**config.mk**
```make
export PLATFORM = asap7
export DESIGN_NAME = rv_mem_seq
export DESIGN_NICKNAME = d
export VERILOG_FILES = /design/src/rtl/rv_mem_seq_pkg.sv /design/src/rtl/rv_mem_seq.sv
export SDC_FILE = /design/constraint.sdc
export NUM_CORES = 1
export LEC_CHECK = 0
export BUFFER_PORTS_ARGS = -buffer_cell BUFx2_ASAP7_75t_R
export CAP_MARGIN = 20
export CORE_MARGIN = 1
export CORE_UTILIZATION = 40
export CORNER = TC
export CTS_CLUSTER_DIAMETER = 20
export DETAILED_ROUTE_END_ITERATION = 6
export GPL_TIMING_DRIVEN = 0
export PLACE_DENSITY = 0.78
export SLEW_MARGIN = 20
export SYNTH_ARGS = -nofsm -noshare
export SYNTH_HDL_FRONTEND = slang
export SYNTH_SLANG_ARGS = --single-unit
```
**constraint.sdc**
```tcl
# times in ps, capacitances in fF
create_clock -name clock -period 280 [get_ports clock]
set_input_delay 14 -clock clock [delete_from_list [all_inputs] [get_ports clock]]
set_output_delay 14 -clock clock [all_outputs]
set_load 1 [all_outputs]
```
**src/rtl/rv_mem_seq_pkg.sv**
```systemverilog
// Shared types and constants for the single-port multi-cycle memory sequencer.
package rv_mem_seq_pkg;

    localparam int DATA_W    = 32;
    localparam int ADDR_W    = 30;
    localparam int INSTRET_W = 64;

    localparam logic [ADDR_W-1:0] RESET_PC = 30'h0;

    typedef enum logic [2:0] {
        FETCH,
        EXEC,
        DATA_RD,
        LD_COMMIT,
        DATA_WR,
        HALTED
    } state_t;

endpackage

```
**src/rtl/rv_mem_seq.sv**
```systemverilog
// Multi-cycle sequencer sharing one memory port between instruction fetch and data access.
// Define RV_MEM_SEQ_INSTRET_EN to add the 64-bit retired-instruction counter output.
module rv_mem_seq
    import rv_mem_seq_pkg::*;
(
    input  logic                 clock,
    input  logic                 reset,
    output logic [ADDR_W-1:0]    core_pc,
    output logic [DATA_W-1:0]    core_inst,
    output logic [DATA_W-1:0]    core_ram_load_value,
    input  logic                 core_halt,
    input  logic                 core_ram_load,
    input  logic                 core_ram_store,
    input  logic [ADDR_W-1:0]    core_ram_address,
    input  logic [DATA_W-1:0]    core_ram_store_value,
    input  logic [ADDR_W-1:0]    core_pcnext,
    output logic                 core_commit,
    output logic                 mem_req,
    output logic                 mem_we,
    output logic [ADDR_W-1:0]    mem_addr,
    output logic [DATA_W-1:0]    mem_wdata,
    input  logic                 mem_ready,
    input  logic [DATA_W-1:0]    mem_rdata,
    output logic                 halted
`ifdef RV_MEM_SEQ_INSTRET_EN
    ,
    output logic [INSTRET_W-1:0] instret
`endif
);

    state_t              state, state_n;
    logic [ADDR_W-1:0]   pc, pc_n;
    logic [DATA_W-1:0]   ir, ir_n;
    logic [DATA_W-1:0]   dr, dr_n;
    // Cleared by reset so the first cycle out of reset issues no request
    // and a late mem_ready from an abandoned access cannot be taken.
    logic                active;

    always_ff @(posedge clock) begin
        if (!reset) begin
            state  <= FETCH;
            pc     <= RESET_PC;
            ir     <= '0;
            dr     <= '0;
            active <= 1'b0;
        end else begin
            state  <= state_n;
            pc     <= pc_n;
            ir     <= ir_n;
            dr     <= dr_n;
            active <= 1'b1;
        end
    end

    always_comb begin
        state_n     = state;
        pc_n        = pc;
        ir_n        = ir;
        dr_n        = dr;
        mem_req     = 1'b0;
        mem_we      = 1'b0;
        mem_addr    = pc;
        mem_wdata   = '0;
        core_commit = 1'b0;
        case (state)
            FETCH: begin
                if (active) begin
                    mem_req = 1'b1;
                    if (mem_ready) begin
                        ir_n    = mem_rdata;
                        state_n = EXEC;
                    end
                end
            end
            EXEC: begin
                if (core_halt) begin
                    state_n = HALTED;
                end else if (core_ram_load || core_ram_store) begin
                    state_n = DATA_RD;
                end else begin
                    core_commit = 1'b1;
                    pc_n        = core_pcnext;
                    state_n     = FETCH;
                end
            end
            DATA_RD: begin
                mem_req  = 1'b1;
                mem_addr = core_ram_address;
                if (mem_ready) begin
                    dr_n    = mem_rdata;
                    state_n = core_ram_load ? LD_COMMIT : DATA_WR;
                end
            end
            // Extra cycle so the core sees the freshly loaded DR when it commits.
            LD_COMMIT: begin
                core_commit = 1'b1;
                pc_n        = core_pcnext;
                state_n     = FETCH;
            end
            DATA_WR: begin
                mem_req   = 1'b1;
                mem_we    = 1'b1;
                mem_addr  = core_ram_address;
                mem_wdata = core_ram_store_value;
                if (mem_ready) begin
                    core_commit = 1'b1;
                    pc_n        = core_pcnext;
                    state_n     = FETCH;
                end
            end
            HALTED: begin
                state_n = HALTED;
            end
            default: begin
                state_n = FETCH;
            end
        endcase
    end

    assign core_pc             = pc;
    assign core_inst           = ir;
    assign core_ram_load_value = dr;
    assign halted              = (state == HALTED);

`ifdef RV_MEM_SEQ_INSTRET_EN
    always_ff @(posedge clock) begin
        if (!reset) begin
            instret <= '0;
        end else if (core_commit) begin
            instret <= instret + 64'd1;
        end
    end
`endif

endmodule

```
==> Flow_metrics.wiki, run 1 <==
{| class="wikitable"
! Metric !! Value
|-
| Status || finished, violations left
|-
| Violations in the final reports || negative setup slack
|-
| Synth-to-layout area growth || 48.8%
|-
| Clock power frac || between 20% and 30%
|-
| Timing-limited maximum frequency || 3200 MHz
|-
| Worst setup SP type || register
|-
| Required time reported for the critical path endpoint || roughly 270 ps
|-
| Number of standard-cell rows in the floorplan || 49
|-
| Total global routing track utilization || between 10 and 15%
|-
| Wire length per cell || 2.06 um
|-
| Most used flip-flop cell after synthesis || DFFHQNx1_ASAP7_75t_R
|-
| Die width || approximately 16 um
|-
| I/O pin count || between 200 and 300
|-
| Switching portion of total power || a little under a third
|-
| Number of global-route vias before repair || 6558
|-
| Final setup viols || 60
|-
| Setup ws final || -32.9 ps
|-
| Clock tree root buffer cell || BUFx4_ASAP7_75t_R
|-
| Post-Place Setup Slack || approximately 12 ps
|-
| First-pass DRT Iterations || 4
|-
| Worst Tran Pin Value || about 50 ps
|-
| Hold crit path type || input port to register
|-
| Critical Path End Type || primary output
|-
| Fraction of the yosys area taken by sequential cells || 39.2%
|-
| Antenna-violating nets left || 0
|-
| Post-synthesis cell area || approximately 73 um2
|-
| Routed Wire Length || approximately 2.2 mm
|-
| Area inside the core boundary || approximately 180 um2
|-
| End-of-flow core utilization || between 60 and 70%
|-
| RePlAce Congestion || 0.561
|-
| CTS sink count || 98
|-
| Cell internal pwr || 0.813 mW
|-
| Clock tree from TritonCTS || built
|-
| Fraction of registers with async set or reset after synthesis || 0%
|-
| Final slew viol count || 0
|-
| Number of distinct standard cells referenced by the synthesized netlist || 24
|-
| Syn. warnings || 1
|-
| Share of the cycle needed by the critical path after routing || 112%
|-
| Final HPWL DP || 1.66 mm
|-
| Sequential Power Share || between 40% and 50%
|-
| Final count of hold timing violations || 0
|-
| Clock buffer count from CTS || 9
|-
| Combinational share of power || 37.5%
|-
| Lkg Pwr || about 110 nW
|-
| Maxcap violations || 0
|-
| Psw || between 0.3 and 0.4 mW
|-
| Most frequent cells in the layout || BUFx2_ASAP7_75t_R (382), INVx1_ASAP7_75t_R (102), OA211x2_ASAP7_75t_R (99)
|-
| Die ar. || ~240 um2
|-
| Initial Utilization || roughly 41%
|-
| Grt ovf || 0
|-
| Power per cell area || about 11000 nW/um2
|-
| Remaining routing DRC violations || 0
|-
| Number of design-rule violations left by the first detailed-router iteration || 130
|-
| IO Port Bufs || between 200 and 300
|-
| Cell count after synthesis || 565
|-
| Setup repair after global routing missed its margin || yes
|-
| Filler instances || about 870
|-
| Largest net degree at the start of global routing || 17
|-
| Most frequent standard cell in the layout excluding fill and tap cells || BUFx2_ASAP7_75t_R
|-
| Worst rel slew slack || 84.7%
|-
| IR drop worst, VDD || roughly 4.1 mV
|-
| Crit-path max FO || 6
|-
| Data arrival time of the worst path || between 200 and 300 ps
|-
| Later-pin clock latency in the skew report || around 67 ps
|-
| Minimum clock period || roughly 310 ps
|-
| Wire length of the first global-routing pass || 3.35 mm
|-
| Category of the most critical setup path || register to primary output
|-
| Clock slew seen by the registers of the worst setup and hold paths || approximately 30 ps
|-
| Htree depth || 3
|-
| Average size of a mapped cell || roughly 0.13 um2
|-
| Net count after synthesis || about 700
|-
| Height of the chip || 15.5 um
|-
| Via count || 6881
|-
| Clk_skew || about 4.7 ps
|-
| Number of nets in the layout || roughly 1100
|-
| Inserted Diodes || 0
|-
| Max clock buf depth || 2
|-
| Number of synthesized register bits || 98
|-
| Fraction of layout cells with a size suffix above 1 || between 60 and 70%
|-
| Detailed-route vias per instance || roughly 6.4
|}
-- cell usage after synthesis, types with 3 or more instances --
cell / count / area [um2]
BUFx4f_ASAP7_75t_R: 6 / 0.700
INVx1_ASAP7_75t_R: 102 / 4.46
NOR2x1_ASAP7_75t_R: 31 / 2.71
NAND2x1_ASAP7_75t_R: 70 / 6.12
OA211x2_ASAP7_75t_R: 99 / 11.5
BUFx2_ASAP7_75t_R: 21 / 1.53
AND2x2_ASAP7_75t_R: 36 / 3.15
AND3x1_ASAP7_75t_R: 5 / 0.437
BUFx6f_ASAP7_75t_R: 9 / 1.31
OR3x1_ASAP7_75t_R: 4 / 0.350
DFFHQNx1_ASAP7_75t_R: 98 / 28.6
AO32x1_ASAP7_75t_R: 3 / 0.350
AO211x2_ASAP7_75t_R: 30 / 7.00
AO21x1_ASAP7_75t_R: 29 / 2.54
BUFx3_ASAP7_75t_R: 13 / 1.14
-- layout make-up --
cell class | count | area [um2] | area share [%]
plain buffers | 49 | 5.34 | 4.91
clock buffers | 12 | 1.31 | 1.21
clock inverters | 4 | 0.408 | 0.376
inverters | 103 | 4.53 | 4.18
multi-input cells | 316 | 35.9 | 33.0
flip-flops and latches | 98 | 28.6 | 26.3
well taps | 98 | 2.86 | 2.63
repair buffers | 398 | 29.7 | 27.3
-- stage by stage --
stage               power, mW  setup TNS (ps)  hold slack [ps]  instances  instance area [um2]
global placement        0.892               0             21.0        952                 96.9
finish                   1.18           -1158             7.11       1078                  109
CTS                      1.17           -1499             3.83       1078                  108
global route             1.21           -1865             3.10       1078                  109
floorplan               0.749               0             3.39        565                 72.9
detailed placement      0.894               0             21.0        952                 96.9
-- cells by family after synthesis --
logic type / Yosys count / share of synthesized area (%)
AOI/OAI and AO/OA: 164 / 29.8
xor gates and xnor gates: 1 / 0.220
buffers and inverters: 152 / 12.6
DFF: 98 / 39.2
and+or+nand+nor: 150 / 18.1
-- path summary, 6_finish.rpt --
path                                                        endpoint  slack, ps                      from  cells after the start
worst min-delay path                        core_pc[18]$_SDFFE_PN0P_          7           core_pcnext[18]                      5
worst min register to register              core_pc[25]$_SDFFE_PN0P_         81  core_pc[25]$_SDFFE_PN0P_                      2
worst max-delay path                                     mem_addr[2]        -33     state[2]$_SDFFE_PN0P_                      7
worst max register to register  core_ram_load_value[15]$_SDFFE_PN0P_         10     state[1]$_SDFFE_PN0P_                      7
-- critical path, stage by stage (launching register included) --
cell and delay [ps]:
DFFHQNx1_ASAP7_75t_R 62, BUFx6f_ASAP7_75t_R 25, XOR2x2_ASAP7_75t_R 36, AND2x4_ASAP7_75t_R 28, BUFx6f_ASAP7_75t_R 25, NOR2x1_ASAP7_75t_R 12
AO21x1_ASAP7_75t_R 25, BUFx3_ASAP7_75t_R 19
-- state kept, by name, indices dropped and copies added, names as in the netlist --
register	flops
state	3
core_ram_load_value	32
core_inst	32
active	1
core_pc	30
-- metal layers --
layer	part of all wire [%]	GRT usage, %	wire length, um
M3	47	22.3	1050
M6	0	0	0
M2	35	22.6	767
M7	0	0	0
M5	7.3	5.20	162
M4	11	3.47	246
-- power groups by stage --
stage	Sequential [mW]	Clock [mW]	Combinational, mW
detailed placement	0.513	0	0.381
global route	0.498	0.254	0.461
floorplan	0.510	0	0.238
global placement	0.512	0	0.379
finish	0.496	0.242	0.442
CTS	0.495	0.242	0.436
-- timing repair --
action,in CTS,in global routing
gates resized for setup,52,14
setup buffers,5,0
hold buffers,101,0
gates cloned,4,0
endpoints found under the hold margin,97,0
pin swaps,2,0
endpoints found under the setup margin,64,72
Note: power is estimated with default switching activity, not from simulation.
==> inputs of run 2 (changes only) <==
Settings changed: CAP_MARGIN 20 to 15.
Clock period 280 ps to 290 ps, I/O delays scaled along.
==> run 2 against run 1 <==
Against the previous run:
- the flow still finishes with violations (negative setup slack)
- core utilization about the same
- combinational power decreased by 3%
- sequential share of layout area about the same
- sequential power decreased by 3%
- register-to-register slack improved by 4 ps
- critical endpoint is now mem_addr[25]
- largest cell class unchanged
==> Flow_metrics.wiki, run 2 (synthesis gave the netlist of run 1 again) <==
{| class="wikitable"
! Metric !! Value
|-
| Synth-to-layout area growth || 48.7%
|-
| Share of the cycle needed by the critical path after routing || 108%
|-
| Via count || around 6900
|-
| Status || finished, violations left
|-
| Wire length per cell || slightly above 2 um
|-
| Violations in the final reports || negative setup slack
|-
| Total stage count of the critical path || 6
|-
| Worst stage delay on the critical path || just over 60 ps
|-
| I/O pin count || 290
|-
| First-pass DRT Iterations || 4
|-
| Clock buffer count from CTS || 9
|-
| Crit. Startpoint || state[2]$_SDFFE_PN0P_
|-
| Filler instances || about 870
|-
| Data arrival time of the worst path || approximately 300 ps
|-
| Clock slew seen by the registers of the worst setup and hold paths || ~30 ps
|-
| RePlAce Congestion || 0.561
|-
| Wire length of the first global-routing pass || 3.35 mm
|-
| Number of standard-cell rows in the floorplan || 49
|-
| Clk_skew || 4.68 ps
|-
| Number of nets in the layout || approximately 1100
|-
| IO Port Bufs || between 200 and 300
|-
| Routed Wire Length || 2.23 mm
|-
| CTS sink count || between 90 and 100
|-
| Crit-path max FO || 10
|-
| Critical-path top delay cell || DFFHQNx1_ASAP7_75t_R
|-
| Final count of hold timing violations || 0
|-
| Final HPWL DP || 1.66 mm
|-
| Inserted Diodes || 0
|-
| Area inside the core boundary || between 150 and 200 um2
|-
| Critical Path End Type || primary output
|-
| Total global routing track utilization || around 11%
|-
| Number of design-rule violations left by the first detailed-router iteration || approximately 120
|-
| Minimum clock period || about 310 ps
|-
| Fraction of layout cells with a size suffix above 1 || approximately two thirds
|-
| Hold crit path type || input port to register
|-
| Cell type group with the largest total delay on the critical path || buffers and inverters
|-
| Final Power || about 1.1 mW
|-
| Category of the most critical setup path || register to primary output
|-
| Most frequent standard cell in the layout excluding fill and tap cells || BUFx2_ASAP7_75t_R
|-
| Initial Utilization || about two fifths
|-
| Grt ovf || 0
|-
| Sequential Area || ~29 um2
|-
| Remaining routing DRC violations || 0
|-
| Later-pin clock latency in the skew report || approximately 67 ps
|-
| Die ar. || 240 um2
|-
| Worst Tran Pin Value || around 49 ps
|-
| Timing-limited maximum frequency || about 3200 MHz
|-
| Worst path buffer plus inverter count || 3
|-
| Max clock buf depth || 2
|-
| FF-to-FF setup slack || roughly 14 ps
|-
| Setup repair after global routing missed its margin || yes
|-
| Final slew viol count || 0
|-
| Final setup viols || 32
|-
| Worst reg-to-reg path cell count || 7
|-
| IR drop worst, VDD || between 3 and 4 mV
|-
| Required time reported for the critical path endpoint || 276 ps
|-
| Maxcap violations || 0
|-
| Worst rel slew slack || around 85%
|-
| Detailed-route vias per instance || roughly 6.4
|-
| Antenna-violating nets left || 0
|-
| Power per cell area || 10500 nW/um2
|-
| Clock tree from TritonCTS || built
|-
| Area of the multi-input gates || around 36 um2
|-
| Clock tree root buffer cell || BUFx4_ASAP7_75t_R
|-
| Most frequent cells in the layout || BUFx2_ASAP7_75t_R (382), INVx1_ASAP7_75t_R (102), OA211x2_ASAP7_75t_R (99)
|-
| Die width || 15.5 um
|-
| End of the worst register-to-register path || core_ram_load_value[15]$_SDFFE_PN0P_
|-
| Height of the chip || 15.5 um
|-
| Setup ws final || -23.0 ps
|-
| Startpoint of the most critical register-to-register path || state[1]$_SDFFE_PN0P_
|-
| Number of global-route vias before repair || approximately 6600
|-
| Htree depth || 3
|-
| Crit path to || mem_addr[25]
|-
| Worst setup SP type || register
|-
| Lkg Pwr || 110 nW
|-
| Largest net degree at the start of global routing || 17
|-
| List of cells traversed by the critical path || BUFx6f > XOR2x2 > AND2x2 > BUFx3 > OA21x2 > BUFx2
|-
| Summed negative setup slack over all endpoints || -627 ps
|}
## run 2: cell types whose count changed in the layout (fill, tap and decap cells not counted)
cell                before  now
BUFx3_ASAP7_75t_R       38   41
BUFx4f_ASAP7_75t_R      11    8
## run 2: worst min-delay path, stage by stage
cell	delay, ps
BUFx2_ASAP7_75t_R	16
BUFx2_ASAP7_75t_R	18
NAND2x1_ASAP7_75t_R	12
AO211x2_ASAP7_75t_R	23
OAI21x1_ASAP7_75t_R	7
## run 2: cell type report
cell class / instances / share of cell area, %
buffer: 49 / 4.86
inverter: 103 / 4.18
clock buffer: 12 / 1.21
timing repair buffer: 398 / 27.3
multi-input combinational: 316 / 33.1
tap: 98 / 2.63
clock inverter: 4 / 0.376
sequential: 98 / 26.3
## run 2: layer usage
metal	global-route usage (%)	up-vias	wire length [um]
M1	-	2679	-
M2	22.6	3516	772
M3	22.3	556	1050
M4	3.47	176	242
M5	5.20	0	162
M7	0	-	0
M6	0	0	0
## run 2: timing repair
action / in CTS / in global routing
setup endpoints to repair: 64 / 61
cloned: 4 / 0
gates resized for setup: 52 / 11
setup buffers: 5 / 0
pin swaps: 2 / 0
endpoints found under the hold margin: 97 / 0
hold buffers: 101 / 0
## run 2: worst min-delay path by stage
stage | start | endpoint | slack, ps | depth (start not counted)
2_1_floorplan | reset | active$_DFF_P_ | 4 | 0
3_3_place_gp | reset | active$_DFF_P_ | 21 | 1
3_5_place_dp | reset | active$_DFF_P_ | 21 | 1
4_1_cts | core_pcnext[18] | core_pc[18]$_SDFFE_PN0P_ | 4 | 5
5_1_grt | mem_rdata[26] | core_inst[26]$_SDFFE_PN0P_ | 4 | 4
6_report | core_pcnext[18] | core_pc[18]$_SDFFE_PN0P_ | 7 | 5
## run 2: power by group
part | internal (mW) | switching (mW) | total, mW
sequential | 0.453 | 0.0259 | 0.479
combinational | 0.244 | 0.184 | 0.427
clock | 0.0889 | 0.145 | 0.234
## run 2: through the flow
stage               util [%]  hold slack, ps  instance area, um2  setup WS [ps]  instances
floorplan                  -            3.89                72.9           39.7        565
global placement        54.5            21.5                96.9           21.9        952
detailed placement      54.5            21.5                96.9           21.2        952
CTS                     60.7            4.33                 108          -21.6       1078
global route            61.0            3.60                 108          -35.4       1078
finish                  61.0            7.47                 108          -23.0       1078
==> inputs of run 3 (changes only) <==
Settings changed: PLACE_DENSITY 0.78 to 0.81.
Clock period 290 ps to 285 ps, I/O delays scaled along.
==> run 3 against run 2 <==
Against the previous run:
- the run still ends with negative setup slack unresolved
- routed wire length is 1.3% higher
- die area unchanged
- final cell count is 0.74% higher
- core utilization grew 1.3 points
- sequential share of layout area fell by 0.54 points
- count of clock-buffer cells in the layout unchanged
- worst hold slack improved by 0.11 ps
- critical endpoint is now mem_addr[8]
- largest cell class unchanged
==> Flow_metrics.wiki, run 3 (synthesis gave the netlist of run 1 again) <==
{| class="wikitable"
! Metric !! Value
|-
| Hold crit path type || input port to register
|-
| Timing-limited maximum frequency || around 3200 MHz
|-
| Later-pin clock latency in the skew report || around 66 ps
|-
| Area inside the core boundary || 178 um2
|-
| Remaining routing DRC violations || 0
|-
| Summed negative setup slack over all endpoints || -1071 ps
|-
| Worst rel slew slack || between 80% and 90%
|-
| Number of instances on the worst hold path || 5
|-
| End of the worst register-to-register path || core_ram_load_value[3]$_SDFFE_PN0P_
|-
| List of cells traversed by the critical path || BUFx6f > XOR2x2 > AND2x6 > BUFx12f > NOR2x1 > AO21x1 > BUFx2
|-
| Filler instances || 808
|-
| Clk_skew || about 4.6 ps
|-
| Final HPWL DP || around 1.7 mm
|-
| Violations in the final reports || negative setup slack
|-
| Height of the chip || about 16 um
|-
| Number of global-route vias before repair || 6736
|-
| Lkg Pwr || 115 nW
|-
| Worst setup SP type || register
|-
| Category of the most critical setup path || register to primary output
|-
| Hold Startpoint || core_pcnext[18]
|-
| Clock tree root buffer cell || BUFx4_ASAP7_75t_R
|-
| Initial Utilization || around 40%
|-
| Grt ovf || 0
|-
| Detailed-route vias per instance || ~6.3
|-
| I/O pin count || a little under 300
|-
| Wire length of the first global-routing pass || about 3.4 mm
|-
| Worst Tran Pin Value || around 44 ps
|-
| Power per cell area || around 11000 nW/um2
|-
| Final count of hold timing violations || 0
|-
| Minimum clock period || about 310 ps
|-
| Required time reported for the critical path endpoint || 271 ps
|-
| Most frequent cells in the layout || BUFx2_ASAP7_75t_R (363), INVx1_ASAP7_75t_R (101), OA211x2_ASAP7_75t_R (99)
|-
| Worst reg-to-reg path cell count || 7
|-
| Final slew viol count || 0
|-
| Final Power || approximately 1.2 mW
|-
| Hold EP || core_pc[18]$_SDFFE_PN0P_
|-
| Synth-to-layout area growth || 51.8%
|-
| Share of the cycle needed by the critical path after routing || 110%
|-
| Setup repair after global routing missed its margin || yes
|-
| Wire length per cell || roughly 2.1 um
|-
| First-pass DRT Iterations || 6
|-
| CTS sink count || between 90 and 100
|-
| Data arrival time of the worst path || 299 ps
|-
| Worst path buffer plus inverter count || 3
|-
| Cell type group with the largest total delay on the critical path || buffers and inverters
|-
| Largest net degree at the start of global routing || 17
|-
| Htree depth || 3
|-
| Total global routing track utilization || roughly 11%
|-
| IR drop worst, VDD || around 3.2 mV
|-
| Worst stage delay on the critical path || approximately 61 ps
|-
| Clock tree from TritonCTS || built
|-
| Inserted Diodes || 0
|-
| Number of nets in the layout || roughly 1100
|-
| Clock slew seen by the registers of the worst setup and hold paths || 29 ps
|-
| Antenna-violating nets left || 0
|-
| Max clock buf depth || 2
|-
| Final setup viols || 60
|-
| Setup ws final || -27.8 ps
|-
| Status || finished, violations left
|-
| Die ar. || about 240 um2
|-
| Clock buffer count from CTS || 9
|-
| Crit-path max FO || 10
|-
| Critical-path top delay cell || DFFHQNx1_ASAP7_75t_R
|-
| IO Port Bufs || between 200 and 300
|-
| Die width || 15.5 um
|-
| RePlAce Congestion || 0.563
|-
| FF-to-FF setup slack || approximately 11 ps
|-
| Most frequent standard cell in the layout excluding fill and tap cells || BUFx2_ASAP7_75t_R
|-
| Startpoint of the most critical register-to-register path || state[1]$_SDFFE_PN0P_
|-
| Critical Path End Type || primary output
|-
| Fraction of layout cells with a size suffix above 1 || roughly two thirds
|-
| Routed Wire Length || 2.26 mm
|-
| Number of standard-cell rows in the floorplan || about 50
|-
| Maxcap violations || 0
|-
| Via count || around 6900
|-
| Number of design-rule violations left by the first detailed-router iteration || 120
|}
==> run 3: changes by cell type in the layout (fill, tap and decap cells not counted), sizes merged <==
cell / previous run / this run
AND2: 37 / 36
INV: 107 / 106
BUF: 459 / 469
==> run 3: layer usage <==
layer,GRT usage (%),up-vias,part of all wire [%],routed length (um)
M7,0,-,0,0
M6,0,0,0,0
M5,4.94,0,7.0,158
M4,3.02,176,9.2,208
M3,23.0,507,48,1080
M2,22.3,3482,36,807
M1,-,2695,-,-
==> run 3: worst register-to-register path, stage by stage, from the launching register on <==
cell and delay, ps:
DFFHQNx1_ASAP7_75t_R 67, BUFx3_ASAP7_75t_R 28, BUFx3_ASAP7_75t_R 24, OR3x1_ASAP7_75t_R 30, BUFx3_ASAP7_75t_R 30, BUFx3_ASAP7_75t_R 38, NAND2x1_ASAP7_75t_R 18, OA211x2_ASAP7_75t_R 28
==> run 3: area by class of cell <==
type	instances	area, um2	area share (%)
Multi-Input combinational cell	315	36.4	32.9
Timing Repair Buffer	408	31.1	28.1
Sequential cell	98	28.6	25.8
Buffer	49	5.28	4.77
Inverter	103	4.56	4.12
Tap cell	98	2.86	2.58
Clock buffer	12	1.68	1.51
Clock inverter	3	0.321	0.290
==> run 3: through the flow <==
| step | util (%) | cell area [um2] | setup WS [ps] | cells | hold slack (ps) |
|---|---|---|---|---|---|
| floorplan | - | 72.9 | 34.7 | 565 | 3.64 |
| global placement | 54.5 | 96.9 | 13.5 | 952 | 21.3 |
| detailed placement | 54.5 | 96.9 | 13.7 | 952 | 21.9 |
| CTS | 60.8 | 108 | -27.8 | 1076 | 4.55 |
| global route | 62.3 | 111 | -39.6 | 1086 | 4.51 |
| finish | 62.3 | 111 | -27.8 | 1086 | 7.58 |
==> run 3: how the worst max path moves through the flow <==
stage | slack [ps] | cells past startpoint | endpoint | from
after floorplan | 35 | 5 | core_pc[0]$_SDFFE_PN0P_ | state[2]$_SDFFE_PN0P_
after global placement | 13 | 7 | mem_addr[26] | state[2]$_SDFFE_PN0P_
after detailed placement | 14 | 7 | mem_addr[26] | state[2]$_SDFFE_PN0P_
after CTS | -28 | 7 | mem_addr[18] | state[2]$_SDFFE_PN0P_
after global routing | -40 | 7 | mem_addr[8] | state[2]$_SDFFE_PN0P_
final | -28 | 7 | mem_addr[8] | state[2]$_SDFFE_PN0P_
==> run 3: repair_timing <==
action | in CTS | in global routing
gates cloned | 2 | 3
pin swaps | 1 | 3
hold buffers | 101 | 0
setup endpoints to repair | 64 | 63
setup buffers | 6 | 7
hold endpoints to repair | 97 | 0
gates resized for setup | 43 | 61
==> run 3: where the power goes <==
part	internal [mW]	switching, mW
registers	0.461	0.0260
clock network	0.120	0.143
logic	0.261	0.192
total	0.842	0.360
